**config.mk**
```make
export PLATFORM = asap7
export DESIGN_NAME = pipelined_barrel_shifter
export DESIGN_NICKNAME = d
export VERILOG_FILES = /design/src/rtl/pipelined_barrel_shifter.sv
export SDC_FILE = /design/constraint.sdc
export NUM_CORES = 1
export LEC_CHECK = 0
export BUFFER_PORTS_ARGS = -buffer_cell BUFx2_ASAP7_75t_R
export CAP_MARGIN = 30
export CORE_MARGIN = 1
export CORE_UTILIZATION = 65
export CORNER = BC
export CTS_CLUSTER_DIAMETER = 10
export DETAILED_ROUTE_END_ITERATION = 16
export MAX_ROUTING_LAYER = M5
export PLACE_DENSITY = 0.93
export SETUP_SLACK_MARGIN = 5.0
export SKIP_CTS_REPAIR_TIMING = 1
export SLEW_MARGIN = 40
export SYNTH_ARGS = -nofsm -noshare
export SYNTH_HDL_FRONTEND = slang
export SYNTH_SLANG_ARGS = --single-unit
```
**constraint.sdc**
```tcl
# times in ps, capacitances in fF
create_clock -name clk -period 630 [get_ports clk]
set_clock_uncertainty 15 [all_clocks]
set_input_delay 31.5 -clock clk [delete_from_list [all_inputs] [get_ports clk]]
set_output_delay 31.5 -clock clk [all_outputs]
set_load 0.5 [all_outputs]
```
**src/rtl/pipelined_barrel_shifter.sv**
```systemverilog
// Log-depth barrel shifter/rotator (SLL, SRL, SRA, ROL, ROR) split over STAGES register
// stages with valid/ready on both sides and full backpressure.
module pipelined_barrel_shifter #(
    parameter int WIDTH   = 16,
    parameter int SHAMT_W = $clog2(WIDTH),
    parameter int STAGES  = 2
) (
    input  logic               clk,
    input  logic               rst_n,
    input  logic               in_valid,
    output logic               in_ready,
    input  logic [WIDTH-1:0]   in_data,
    input  logic [SHAMT_W-1:0] in_shamt,
    input  logic [2:0]         in_op,
    output logic               out_valid,
    input  logic               out_ready,
    output logic [WIDTH-1:0]   out_data,
    output logic               out_carry,
    output logic               out_illegal,
    output logic               busy
);

    typedef enum logic [2:0] {
        OP_SLL = 3'd0,
        OP_SRL = 3'd1,
        OP_SRA = 3'd2,
        OP_ROL = 3'd3,
        OP_ROR = 3'd4
    } op_e;

    // Handshake: a beat moves on valid && ready at a rising clock edge. Stage k loads
    // whenever it is empty or the stage after it (or the output port) takes its beat.

    // Layers are spread evenly; the last (SHAMT_W % STAGES) stages take one extra.
    function automatic int f_layers(input int k);
        return (SHAMT_W / STAGES) + ((k >= STAGES - (SHAMT_W % STAGES)) ? 1 : 0);
    endfunction

    function automatic int f_first(input int k);
        int s;
        s = 0;
        for (int i = 0; i < k; i++) s += f_layers(i);
        return s;
    endfunction

    function automatic logic [WIDTH-1:0] f_layer(input logic [WIDTH-1:0] d,
                                                 input logic [2:0]       op,
                                                 input int               amt);
        logic [WIDTH-1:0] r;
        case (op)
            OP_SLL:  r = d << amt;
            OP_SRL:  r = d >> amt;
            OP_SRA:  r = $signed(d) >>> amt;
            OP_ROL:  r = (d << amt) | (d >> (WIDTH - amt));
            OP_ROR:  r = (d >> amt) | (d << (WIDTH - amt));
            default: r = d;
        endcase
        return r;
    endfunction

    logic [STAGES-1:0]  w_valid;
    logic [STAGES-1:0]  w_empty;
    logic [STAGES-1:0]  w_adv;
    logic [SHAMT_W-1:0] w_shamt_m1;
    logic [WIDTH-1:0]   w_sll_probe;
    logic [WIDTH-1:0]   w_srl_probe;
    logic               w_in_carry;

    // The last bit shifted out is found from the original operand, so it is resolved
    // once at the input and then travels with the beat.
    assign w_shamt_m1  = in_shamt - SHAMT_W'(1);
    assign w_sll_probe = in_data << w_shamt_m1;
    assign w_srl_probe = in_data >> w_shamt_m1;

    always_comb begin
        w_in_carry = 1'b0;
        if (in_shamt != '0) begin
            case (in_op)
                OP_SLL:         w_in_carry = w_sll_probe[WIDTH-1];
                OP_SRL, OP_SRA: w_in_carry = w_srl_probe[0];
                default:        w_in_carry = 1'b0;
            endcase
        end
    end

    assign w_empty = ~w_valid;

    for (genvar k = 0; k < STAGES; k++) begin : g_adv
        assign w_adv[k] = out_ready || (|w_empty[STAGES-1:k]);
    end

    assign in_ready = w_adv[0];
    assign busy     = |w_valid;

    for (genvar k = 0; k < STAGES; k++) begin : g_stage
        localparam int LO = f_first(k);
        localparam int NL = f_layers(k);

        logic               w_src_valid;
        logic [WIDTH-1:0]   w_src_data;
        logic [SHAMT_W-1:0] w_src_shamt;
        logic [2:0]         w_src_op;
        logic               w_src_carry;
        logic [WIDTH-1:0]   w_shifted;

        logic               r_valid;
        logic [WIDTH-1:0]   r_data;
        logic [2:0]         r_op;
        logic               r_carry;

        if (k == 0) begin : g_src
            assign w_src_valid = in_valid;
            assign w_src_data  = in_data;
            assign w_src_shamt = in_shamt;
            assign w_src_op    = in_op;
            assign w_src_carry = w_in_carry;
        end else begin : g_src
            assign w_src_valid = g_stage[k-1].r_valid;
            assign w_src_data  = g_stage[k-1].r_data;
            assign w_src_shamt = g_stage[k-1].g_keep.r_shamt;
            assign w_src_op    = g_stage[k-1].r_op;
            assign w_src_carry = g_stage[k-1].r_carry;
        end

        always_comb begin
            w_shifted = w_src_data;
            for (int j = LO; j < LO + NL; j++) begin
                if (((w_src_shamt >> j) & SHAMT_W'(1)) != '0)
                    w_shifted = f_layer(w_shifted, w_src_op, 1 << j);
            end
        end

        always_ff @(posedge clk or negedge rst_n) begin
            if (!rst_n) begin
                r_valid <= 1'b0;
                r_data  <= '0;
                r_op    <= '0;
                r_carry <= 1'b0;
            end else if (w_adv[k]) begin
                r_valid <= w_src_valid;
                if (w_src_valid) begin
                    r_data  <= w_shifted;
                    r_op    <= w_src_op;
                    r_carry <= w_src_carry;
                end
            end
        end

        // Only stages that feed another stage need to keep the shift amount.
        if (k < STAGES - 1) begin : g_keep
            logic [SHAMT_W-1:0] r_shamt;
            always_ff @(posedge clk or negedge rst_n) begin
                if (!rst_n)
                    r_shamt <= '0;
                else if (w_adv[k] && w_src_valid)
                    r_shamt <= w_src_shamt;
            end
        end

        assign w_valid[k] = r_valid;
    end

    assign out_valid   = g_stage[STAGES-1].r_valid;
    assign out_data    = g_stage[STAGES-1].r_data;
    assign out_carry   = g_stage[STAGES-1].r_carry;
    assign out_illegal = (g_stage[STAGES-1].r_op > 3'd4);

endmodule

```
# Word level (Yosys, flattened, before mapping)
# Cells that the tools add are included.
classes:
  n_lt_le_gt_ge: 1
  shift: 2
  n_reduce_logical: 12
  muxes: 10
  eq_ne: 8
  add_sub_neg: 1
  bitwise_logic: 8
op_table:
  columns: ["cell", "n"]
  rows:
  - ["$pmux 16 s5", 3]
  - ["$mux 16", 4]
  - ["$pmux 16 s4", 1]
  - ["$or 12x16->16", 1]
  - ["$or 14x16->16", 1]
  - ["$or 15x16->16", 1]
  - ["$or 16x1->16", 1]
  - ["$or 16x2->16", 1]
  - ["$or 16x4->16", 1]
  - ["$or 8x16->16", 1]
  - ["$shl 16x4->16", 1]
  - ["$shr 16x4->1", 1]
  - ["$eq 3x2->1 const B", 4]
  - ["$reduce_or 2->1", 4]
  - ["$eq 3x1->1 const B", 2]
  - ["$eq 3x3->1 const B", 2]
  - ["$logic_not 3->1", 2]
  - ["$reduce_and 2->1", 2]
  - ["$reduce_bool 4->1", 1]
  - ["$sub 4x1->4 const B", 1]
  - ["$gt 3x3->1 const B", 1]
  - ["$logic_or 1x1->1", 2]
  - ["$not 2->2", 1]
  - ["$pmux 1 s2", 1]
  - ["other kinds (2)", 2]
totals:
  elab_cells: 51
  reg_bits: 46
  in_bits: 27
  out_inout_bits: 21

# Longest topological paths before layout
# Gate-level depths: netlist of run 1.
depth:
  word_depth: 6
  mapped_depth: 9
  mapped_depth_nobuf: 6

# Worst setup path before layout of run 1
# Ideal clock, no wire load.
synth_timing:
  path_type: "reg-to-reg"
  startpoint: "register g_stage[0].r_op[0]"
  endpoint: "register g_stage[1].r_data[12] (netlist: out_data[12])"
  path_buffers: 1
  setup_slack_ps: 411.2
  arrival_ps: 188.3
  required_ps: 599.5
  path_stages_with_launch: 8
  period_less_slack_ps: 218.8
  path_cell_list: "DFFASRHQNx1 > XOR2x2 > OR2x2 > BUFx2 > OA211x2 > AO21x1 > AO21x1 > OAI22x1"
synth_via:
  elab_chain_cells: 6
  elab_cells_between_ends: 11
  classes_between: "eq/ne: 4; mux: 4; bitwise: 1; reduce/logical: 2"
synth_lines:
  columns: ["item", "line_no", "rtl"]
  rows:
  - ["start: declaration", "108", "logic [2:0] r_op;"]
  - ["start signal: assignment", "143", "r_op <= w_src_op;"]
  - ["$eq 3x3->1 (tied with other cells)", "50", "case (op)"]
  - ["$pmux 16 s5", "50", null]
  - ["$mux 16", "128", "if (((w_src_shamt >> j) & SHAMT_W'(1)) != '0)"]
  - ["$or 8x16->16", "54, 55", null]
  - ["$pmux 16 s4", "50", null]
  - ["$mux 16 (*)", "128", null]
  - ["end signal: assignment", "142", "r_data <= w_shifted;"]
  - ["end: declaration", "107", "logic [WIDTH-1:0] r_data;"]
# Every way passes the cells marked *; elsewhere a longest branch is shown, timed or not.
# A chain may end at the register's enable or synchronous reset.

# Worst setup path after layout of run 1
layout_timing:
  startpoint: "input in_shamt[0]"
  endpoint: "register g_stage[0].r_data[9]"
layout_via:
  elab_chain_cells: 4
  elab_cells_between_ends: 5
  classes_between: "mux: 3; bitwise: 2"
layout_lines:
  columns: ["item", "line_no", "rtl"]
  rows:
  - ["start: declaration", "13", "input logic [SHAMT_W-1:0] in_shamt,"]
  - ["$mux 16 (*)", "128", null]
  - ["$or 14x16->16 or $or 16x2->16 (tied branches)", "55, 54", null]
  - ["$pmux 16 s5", "50", null]
  - ["$mux 16 (*)", "128", null]
  - ["end signal: assignment", "142", null]
  - ["end: declaration", "107", null]
# Marks and branches as above.

==> results of run 1 <==
==> routing by layer <==
layer	share of wire (%)	vias up	wire length [um]
M4	11	30	135
M7	0	-	0
M1	-	1888	-
M6	0	0	0
M5	2.0	0	25
M2	33	2674	409
M3	54	377	671
==> worst min path at each step <==
| stage | from | to | slack [ps] | cells past startpoint |
|---|---|---|---|---|
| 6_report | in_shamt[3] | g_stage[0].g_keep.r_shamt[3] | 3 | 3 |
| 5_1_grt | in_shamt[3] | g_stage[0].g_keep.r_shamt[3] | 2 | 3 |
| 3_3_place_gp | out_data[12] | out_data[12] | 23 | 1 |
| 3_5_place_dp | out_data[15] | out_data[15] | 24 | 1 |
| 4_1_cts | out_ready | out_valid | -20 | 2 |
| 2_1_floorplan | rst_n | g_stage[0].g_keep.r_shamt[2] | -0.4 | 0 |
==> logic make-up after synthesis <==
logic type | share of synthesized area, %
AO/OA/AOI/OAI | 44.44
AND/OR/NAND/NOR | 16.41
buffers and inverters | 9.971
flip-flops | 28.03
XOR/XNOR | 1.078
other | 0.07349
==> layout by cell type, fill, tap and decap left out, types with 22 or more instances in the layout <==
cell type,netlist,final
DFFASRHQNx1_ASAP7_75t_R,44,44
OA211x2_ASAP7_75t_R,37,37
INVx1_ASAP7_75t_R,49,49
AO221x1_ASAP7_75t_R,22,22
NAND2x1_ASAP7_75t_R,22,22
TIEHIx1_ASAP7_75t_R,1,44
BUFx2_ASAP7_75t_R,30,60
AO21x1_ASAP7_75t_R,94,94
OR3x1_ASAP7_75t_R,31,31
OA21x2_ASAP7_75t_R,25,25
==> power by group through the flow <==
stage          logic [mW]  registers [mW]  clock network (mW)
3_5_place_dp        0.199           0.151                   0
3_3_place_gp        0.196           0.150                   0
6_report            0.201           0.148              0.0588
5_1_grt             0.210           0.150              0.0621
2_1_floorplan       0.170           0.146                   0
4_1_cts             0.199           0.148              0.0592
==> flip-flops by register name, indices dropped and copies added (netlist names) <==
| name | flops |
|---|---|
| g_stage.r_op | 6 |
| g_stage.r_valid | 1 |
| out_valid | 1 |
| g_stage.r_carry | 1 |
| g_stage.r_data | 16 |
| out_carry | 1 |
| out_data | 16 |
| g_stage.g_keep.r_shamt | 2 |
==> cell type report <==
class,count,area share (%)
clock buffer,7,1.108
clock inverter,1,0.1130
inverter,50,3.413
multi-input combinational,352,57.14
sequential,44,25.86
tap,70,3.165
tie,44,2.984
timing repair buffer,55,6.216
==> worst max-delay path, cell delays in order <==
cell and delay (ps):
BUFx2_ASAP7_75t_R 42, INVx1_ASAP7_75t_R 65, OR3x1_ASAP7_75t_R 39, AO21x1_ASAP7_75t_R 17, AO33x2_ASAP7_75t_R 30, OA211x2_ASAP7_75t_R 22
AO21x2_ASAP7_75t_R 18
==> per-stage QoR <==
step | util (%) | setup slack, ps
2_1_floorplan | - | 411.2
3_3_place_gp | 70.29 | 348.6
3_5_place_dp | 70.29 | 343.8
4_1_cts | 71.17 | 384.9
5_1_grt | 71.82 | 377.0
6_report | 71.82 | 376.9
==> results.yml, run 1 <==
worst_setup_path:
  crit_path_max_fanout: 32
  r2r_setup_slack_ps: 379
  critical_path_class: "in2reg"
  timing.critical_path.from_type: "input port"
  endpoint: "g_stage[0].r_data[9]"
  cp_data_arrival_time_ps: 275
  worstSetupStartpoint: "in_shamt[0]"
  worstSetupEndpointType: "flop"
  endpoint_of_the_worst_register_to_register_path: "out_data[15]"
  required_ps: 652
  rr_worst_depth: 6
  crit-reg2reg-launch: "g_stage[0].r_op[2]"
pwr:
  power_density_over_the_cells_nw_per_um2: 6331
  net_sw_share_pct: 37.63
  power_frac_clock_pct: 14.4
  totalPowerFinal_mw: 0.4084
  p_comb_share_pct: 49.3
  switchingPower_mw: 0.1537
  static-leakage-power_nw: 31.03
  sequential_share_of_power_pct: 36.3
  internal_power_mw: 0.2547
  worst_ir_drop_vdd_mv: 2.291
yosys:
  synth_top_cell_area_share_pct: 28.03
  synth_sequential_area_ratio_pct: 28.03
  cell_area_after_technology_mapping_sq_um: 59.52
  yosysMostFrequentCell: "AO21x1_ASAP7_75t_R"
  synth.cells.most_frequent: "AO21x1_ASAP7_75t_R, INVx1_ASAP7_75t_R, DFFASRHQNx1_ASAP7_75t_R"
  ys.flop_type: "DFFASRHQNx1_ASAP7_75t_R"
  syn-instance-count: 490
  synthesis.yosys.warnings: 1
  async_flop_share_pct: 100.0
  yosys.cell_types.count: 36
  yosys_register_bits: 44
  post_synth.cell_area_avg_sq_um: 0.1215
  ys_top_cells_by_area: "DFFASRHQNx1_ASAP7_75t_R, AO21x1_ASAP7_75t_R, OA211x2_ASAP7_75t_R"
  synth_top_cell_by_area: "DFFASRHQNx1_ASAP7_75t_R"
layout:
  layoutNonFillerInstCount: 623
  fillers: 470
  syn2layout_area_growth_pct: 8.377
  fin_area_sq_um: 64.50
  layout.area.seq_sq_um: 16.68
  post_route_cells_drive_above_1_share_pct: 32.01
  multiInputGateArea_sq_um: 36.86
  design.final.nets: 579
  antenna-diode-count: 0
clock_tree:
  clock_latency_ps: 41
  clock_root_cell: "BUFx2_ASAP7_75t_R"
  clk_path_buf_depth: 2
  tritoncts_clock_tree: "done"
  clkTransAtPathRegs_ps: 29
  h-tree-depth: 2
  tritoncts_num_sinks: 44
  inserted_clock_buffers: 5
timing:
  max_transition_viols_final: 0
  timing.setup.tns_ps: 0
  worst_slew_pin_slew_ps: 139.0
  max_freq_mhz: 3950
  rsz0062_at_grt: "false"
  fin_worst_hold_slack_ps: 3.410
  setup_violations: 0
  period_minus_slack_ps: 253.1
  post-route-period-util_pct: 40.18
  timing.final.hold_violations: 0
  worst_slew_margin_rel_pct: 56.57
route:
  route.detailed.vias_per_inst: 7.976
  dr.first_iter.drc_count: 194
  vias: 4969
  antenna_left: 0
  remaining_drc_errors: 0
  detail_route.wl_per_cell_um: 1.994
  drt-pass1-iter-count: 4
  totalWireLength_um: 1242
die:
  die_area_sq_um: 133.8
  placeableCoreArea_sq_um: 89.81
  io_pins: 48
  fp-row-count: 35
  die_x_um: 11.57
  die_height_um: 11.57
  initial_standard_cell_utilization_of_the_core_pct: 66.27
worst_hold_path:
  hold_path_class: "in2reg"
global_route:
  first_global_vias: 4280
  grt_util_all_layers_pct: 14.50
  grt.m3_usage_pct: 24.82
  grt.overflow.total: 0
  pin_count_of_the_biggest_net_entering_global_routing: 45
  grt_pass1_wl_um: 2028
  m4_routing_resource_usage_after_global_routing_pct: 1.962
  grt-busiest-layer: "M3"
  gr-usage-m2_pct: 24.46
placement:
  port-buffer-count: 47
  dp_hpwl_um: 932.9
  gp_congestion: 0.5899
  dp.cells: 607
  postPlaceCellArea_sq_um: 63.13
run_status:
  outcome: "finished, final reports clean"
job:
  drv.max_cap_violation_count: 0
(Power assumes the default switching activity.)
==> run 2: changes to the inputs <==
- ABC_AREA: default -> 1
- CORE_UTILIZATION: 65 -> 55
- PLACE_DENSITY: 0.93 -> 0.84
- clock period: 630 -> 210 ps (I/O delays scaled with it)
==> run 2 against run 1 <==
  * The run now ends with hold timing unresolved
  * Worst hold slack got worse by 5.5 ps
  * Combinational power grew to 3.9 times the previous value
  * Utilization is 5.8 points lower
  * Largest power group unchanged
==> results.yml, run 2 <==
clock_tree:
  h-tree-depth: 2
  clock_latency_ps: 43
  clkTransAtPathRegs_ps: 20
  tritoncts_num_sinks: 44
  inserted_clock_buffers: 5
  clk_path_buf_depth: 2
  clock_root_cell: "BUFx4_ASAP7_75t_R"
  tritoncts_clock_tree: "done"
global_route:
  grt.overflow.total: 0
  pin_count_of_the_biggest_net_entering_global_routing: 45
  grt_pass1_wl_um: 2085
  first_global_vias: 4630
  grt_util_all_layers_pct: 12.09
timing:
  max_transition_viols_final: 0
  max_freq_mhz: 4848
  post-route-period-util_pct: 98.23
  worst_slew_margin_rel_pct: 66.07
  rsz0062_at_grt: "true"
  timing.final.hold_violations: 4
  worst_slew_pin_slew_ps: 108.6
  setup_violations: 0
  fin_worst_hold_slack_ps: -2.098
  period_minus_slack_ps: 206.3
route:
  totalWireLength_um: 1292
  remaining_drc_errors: 0
  detail_route.wl_per_cell_um: 1.682
  route.detailed.vias_per_inst: 6.510
  drt-pass1-iter-count: 2
  vias: 5000
  dr.first_iter.drc_count: 90
  antenna_left: 0
pwr:
  p_comb_share_pct: 56.6
  net_sw_share_pct: 45.27
  static-leakage-power_nw: 38.92
  internal_power_mw: 0.7536
  power_density_over_the_cells_nw_per_um2: 17700
  power_frac_clock_pct: 14.6
  worst_ir_drop_vdd_mv: 11.36
  switchingPower_mw: 0.6232
  sequential_share_of_power_pct: 28.8
yosys:
  synth_sequential_area_ratio_pct: 25.33
  syn-instance-count: 558
  ys_top_cells_by_area: "DFFASRHQNx1_ASAP7_75t_R, OAI21x1_ASAP7_75t_R, AOI21x1_ASAP7_75t_R"
  synthesis.yosys.warnings: 1
  post_synth.cell_area_avg_sq_um: 0.1180
  ys.flop_type: "DFFASRHQNx1_ASAP7_75t_R"
  synth_top_cell_by_area: "DFFASRHQNx1_ASAP7_75t_R"
  yosys_register_bits: 44
  yosys.cell_types.count: 25
  synth.cells.most_frequent: "OAI21x1_ASAP7_75t_R, NOR2x1_ASAP7_75t_R, AOI21x1_ASAP7_75t_R"
  cell_area_after_technology_mapping_sq_um: 65.84
  yosysMostFrequentCell: "OAI21x1_ASAP7_75t_R"
  async_flop_share_pct: 100.0
  synth_top_cell_area_share_pct: 25.33
die:
  placeableCoreArea_sq_um: 117.8
  initial_standard_cell_utilization_of_the_core_pct: 55.89
  die_height_um: 12.94
  fp-row-count: 40
  die_area_sq_um: 167.5
  io_pins: 48
  die_x_um: 12.94
layout:
  fin_area_sq_um: 77.77
  design.final.nets: 714
  post_route_cells_drive_above_1_share_pct: 24.13
  utilization_pct: 66.01
  final_cell_mix: "OAI21x1_ASAP7_75t_R, NOR2x1_ASAP7_75t_R, AOI21x1_ASAP7_75t_R"
  fillers: 591
  antenna-diode-count: 0
  final_common_cell: "OAI21x1_ASAP7_75t_R"
  syn2layout_area_growth_pct: 18.11
worst_setup_path:
  worstSetupEndpointType: "flop"
  required_ps: 225
  timing.critical_path.from_type: "flop"
  critical_path_class: "reg2reg"
  crit_path_max_fanout: 7
  cp_data_arrival_time_ps: 221
job:
  drv.max_cap_violation_count: 0
placement:
  postPlaceCellArea_sq_um: 73.85
  gp_congestion: 0.5531
  port-buffer-count: 47
  dp_hpwl_um: 992.3
run_status:
  failed_checks: "hold timing"
  outcome: "complete, but fails checks"
worst_hold_path:
  hold_path_class: "in2async"
-- run 2: changes by cell type after synthesis, moves of 16 or more --
cell / delta
NOR2x1_ASAP7_75t_R: +67
AO21x1_ASAP7_75t_R: -70
OA211x2_ASAP7_75t_R: -37
AO221x1_ASAP7_75t_R: -22
AOI21x1_ASAP7_75t_R: +76
NAND2x1_ASAP7_75t_R: +45
OA21x2_ASAP7_75t_R: -18
OAI21x1_ASAP7_75t_R: +98
OR3x1_ASAP7_75t_R: -29
INVx1_ASAP7_75t_R: +16
-- run 2: cell families (layout without fill, tap and decap cells) --
group / count (synthesis) / count (layout) / synth area share (%)
AO/OA/AOI/OAI: 218 / 218 / 37.58
XOR/XNOR: 3 / 3 / 0.7307
buffers and inverters: 98 / 185 / 8.415
flip-flops: 44 / 44 / 25.33
other: 1 / 44 / 0.06643
AND/OR/NAND/NOR: 194 / 194 / 27.88
-- run 2: worst max-delay path, stage by stage (launching register included) --
cell,delay (ps)
DFFASRHQNx1_ASAP7_75t_R,55
NAND2x1_ASAP7_75t_R,16
AND2x2_ASAP7_75t_R,21
NOR2x2_ASAP7_75t_R,17
BUFx6f_ASAP7_75t_R,21
OA21x2_ASAP7_75t_R,14
AOI21x1_ASAP7_75t_R,13
AOI21x1_ASAP7_75t_R,10
OAI21x1_ASAP7_75t_R,10
-- run 2: area by class of cell --
cell class                      instances  area, sq um  share of cell area, %
Multi-Input combinational cell        415        43.90                  56.45
Sequential cell                        44        16.68                  21.45
Timing Repair Buffer                  108        8.865                  11.40
Inverter                               69        3.178                  4.087
Tap cell                               80        2.333                  3.000
Tie cell                               44        1.925                  2.475
Clock buffer                            7       0.8165                  1.050
Clock inverter                          1      0.07290                0.09374
-- run 2: metrics by stage --
step | setup slack [ps] | total power, mW | instances | TNS (ps)
finish | 3.720 | 1.377 | 768 | 0
global route | -2.649 | 1.428 | 768 | -21.19
CTS | -2.122 | 1.340 | 733 | -2.676
detailed placement | 0.08180 | 1.144 | 725 | 0
global placement | 3.272 | 1.131 | 725 | 0
floorplan | -2.238 | 1.019 | 601 | -2.904
-- run 2: routing by layer --
metal / part of all wire (%) / track usage (%) / wire [um]
M4: 5.8 / 1.364 / 75
M5: 2.7 / 2.101 / 35
M6: 0 / - / 0
M7: 0 / - / 0
M3: 56 / 20.80 / 723
M2: 35 / 20.52 / 458
-- run 2: power groups by stage --
stage,sequential [mW],clock (mW),combinational (mW)
after global placement,0.404,0,0.727
after detailed placement,0.405,0,0.739
after CTS,0.397,0.201,0.741
after global routing,0.401,0.210,0.818
final,0.397,0.201,0.779
after floorplan,0.405,0,0.614
-- run 2: worst paths after layout --
check,startpoint,endpoint,slack (ps),cells after the start
max in group asynchronous,rst_n,out_data[2],122,5
hold reg to reg,out_data[6],out_data[6],33,3
min in group clk,in_data[3],g_stage[0].r_data[1],2,7
hold / removal,rst_n,out_data[6],-2,4
setup / recovery,g_stage[0].r_op[1],out_data[11],4,8
setup reg to reg,g_stage[0].r_op[1],out_data[11],4,8
==> run 3: changes to the inputs <==
- BUFFER_PORTS_ARGS: -buffer_cell BUFx2_ASAP7_75t_R -> default
- CORE_UTILIZATION: 55 -> 58
- DONT_BUFFER_PORTS: default -> 1
==> run 3 against run 2 <==
  * Power is 6.3% lower
  * Sequential power barely moved
  * Critical path depth unchanged
  * Largest power group unchanged
  * The flow still finishes with violations (hold timing)
  * Worst hold slack better by 0.19 ps
  * Combinational power down 5.9%
  * Via count down 1.2%
  * Die area shrank 4.4%
==> results.yml, run 3 (synthesis results as in run 2) <==
clock_tree:
  tritoncts_num_sinks: 44
  h-tree-depth: 2
  clkTransAtPathRegs_ps: 27
  clk_path_buf_depth: 2
  clock_latency_ps: 40
  tritoncts_clock_tree: "done"
  clock_root_cell: "BUFx2_ASAP7_75t_R"
  inserted_clock_buffers: 5
route:
  dr.first_iter.drc_count: 117
  m4RoutedLength_um: 93
  totalWireLength_um: 1287
  remaining_drc_errors: 0
  drt-pass1-iter-count: 4
  antenna_left: 0
  route.layer.m2.wl_um: 461
  route.detailed.vias_per_inst: 6.603
  m3_wirelength_um: 701
  vias: 4939
  detail_route.wl_per_cell_um: 1.721
layout:
  design.final.nets: 696
  antenna-diode-count: 0
  fillers: 562
  final_cell_mix: "OAI21x1_ASAP7_75t_R, NOR2x1_ASAP7_75t_R, AOI21x1_ASAP7_75t_R"
  final_common_cell: "OAI21x1_ASAP7_75t_R"
  utilization_pct: 68.39
  post_route_cells_drive_above_1_share_pct: 21.94
  syn2layout_area_growth_pct: 15.77
  fin_area_sq_um: 76.22
worst_setup_path:
  cp_data_arrival_time_ps: 218
  rr_worst_depth: 8
  endpoint_of_the_worst_register_to_register_path: "out_data[0]"
  crit-reg2reg-launch: "g_stage[0].r_op[1]"
  critical_path_class: "reg2reg"
  crit_path_max_fanout: 6
  timing.critical_path.from_type: "flop"
  worstSetupEndpointType: "flop"
  r2r_setup_slack_ps: 4
  worstSetupStartpoint: "g_stage[0].r_op[1]"
  required_ps: 222
  endpoint: "out_data[0]"
pwr:
  worst_ir_drop_vdd_mv: 9.947
  net_sw_share_pct: 46.41
  totalPowerFinal_mw: 1.290
  power_frac_clock_pct: 12.5
  static-leakage-power_nw: 37.76
  p_comb_share_pct: 56.8
  power_density_over_the_cells_nw_per_um2: 16920
  switchingPower_mw: 0.5986
  internal_power_mw: 0.6912
  sequential_share_of_power_pct: 30.7
timing:
  post-route-period-util_pct: 98.09
  rsz0062_at_grt: "true"
  setup_violations: 0
  worst_slew_pin_slew_ps: 102.6
  timing.final.hold_violations: 2
  max_transition_viols_final: 0
  worst_slew_margin_rel_pct: 67.95
  fin_worst_hold_slack_ps: -1.908
  max_freq_mhz: 4855
  period_minus_slack_ps: 206.0
die:
  die_area_sq_um: 160.1
  die_x_um: 12.65
  placeableCoreArea_sq_um: 111.5
  io_pins: 48
  initial_standard_cell_utilization_of_the_core_pct: 59.08
  fp-row-count: 39
  die_height_um: 12.65
global_route:
  pin_count_of_the_biggest_net_entering_global_routing: 45
  first_global_vias: 4315
  grt_pass1_wl_um: 2034
  grt.overflow.total: 0
  grt_util_all_layers_pct: 12.17
job:
  drv.max_cap_violation_count: 0
run_status:
  failed_checks: "hold timing"
  outcome: "complete, but fails checks"
placement:
  gp_congestion: 0.5661
  postPlaceCellArea_sq_um: 70.13
  port-buffer-count: 0
  dp_hpwl_um: 960.8
worst_hold_path:
  hold_path_class: "in2async"
-- run 3: layer usage --
metal | global-route usage, % | part of all wire [%] | vias up
M1 | - | - | 1988
M2 | 21.38 | 36 | 2681
M3 | 19.92 | 54 | 239
M4 | 1.742 | 7.2 | 31
M5 | 2.205 | 2.4 | 0
M6 | - | 0 | 0
M7 | - | 0 | -
-- run 3: worst max-delay path, cell delays in order (launching register included) --
cell and delay [ps]:
DFFASRHQNx1_ASAP7_75t_R 56, NAND2x1_ASAP7_75t_R 13, AND2x4_ASAP7_75t_R 19, NOR2x2_ASAP7_75t_R 15, BUFx3_ASAP7_75t_R 23, NOR2x1_ASAP7_75t_R 10
AOI21x1_ASAP7_75t_R 17, AOI21x1_ASAP7_75t_R 10, AOI21x1_ASAP7_75t_R 11
-- run 3: how the worst min path moves through the flow --
stage               cells after the start  slack [ps]   startpoint                      endpoint
floorplan                               0         -21        rst_n  g_stage[0].g_keep.r_shamt[2]
global placement                        0         -19        rst_n         g_stage[0].r_data[10]
detailed placement                      0         -20        rst_n         g_stage[0].r_data[10]
CTS                                     0         -68        rst_n          g_stage[0].r_data[8]
global route                            6           2  in_shamt[1]          g_stage[0].r_data[1]
finish                                  4          -2        rst_n                  out_data[10]
-- run 3: area by class of cell --
type / instances / area [sq um] / area share [%]
clock buffer: 8 / 0.6853 / 0.8990
inverter: 69 / 3.178 / 4.170
multi-input combinational: 415 / 43.90 / 57.59
sequential: 44 / 16.68 / 21.88
tap: 78 / 2.274 / 2.984
tie: 44 / 1.925 / 2.525
timing repair buffer: 90 / 7.582 / 9.946
-- run 3: power by group through the flow --
stage,logic [mW],registers (mW),clock network (mW)
floorplan,0.614,0.405,0
global placement,0.656,0.404,0
detailed placement,0.667,0.405,0
CTS,0.669,0.396,0.163
global route,0.770,0.399,0.171
finish,0.733,0.395,0.162
-- run 3: stage by stage --
| step | setup TNS (ps) | hold slack, ps | instances | setup WS [ps] |
|---|---|---|---|---|
| after global routing | -3.603 | 1.624 | 748 | -1.132 |
| after floorplan | -2.904 | -21.40 | 601 | -2.238 |
| final | 0 | -1.908 | 748 | 4.017 |
| after detailed placement | 0 | -20.11 | 672 | 2.245 |
| after CTS | -10.29 | -67.70 | 680 | -1.843 |
| after global placement | 0 | -19.08 | 672 | 5.496 |
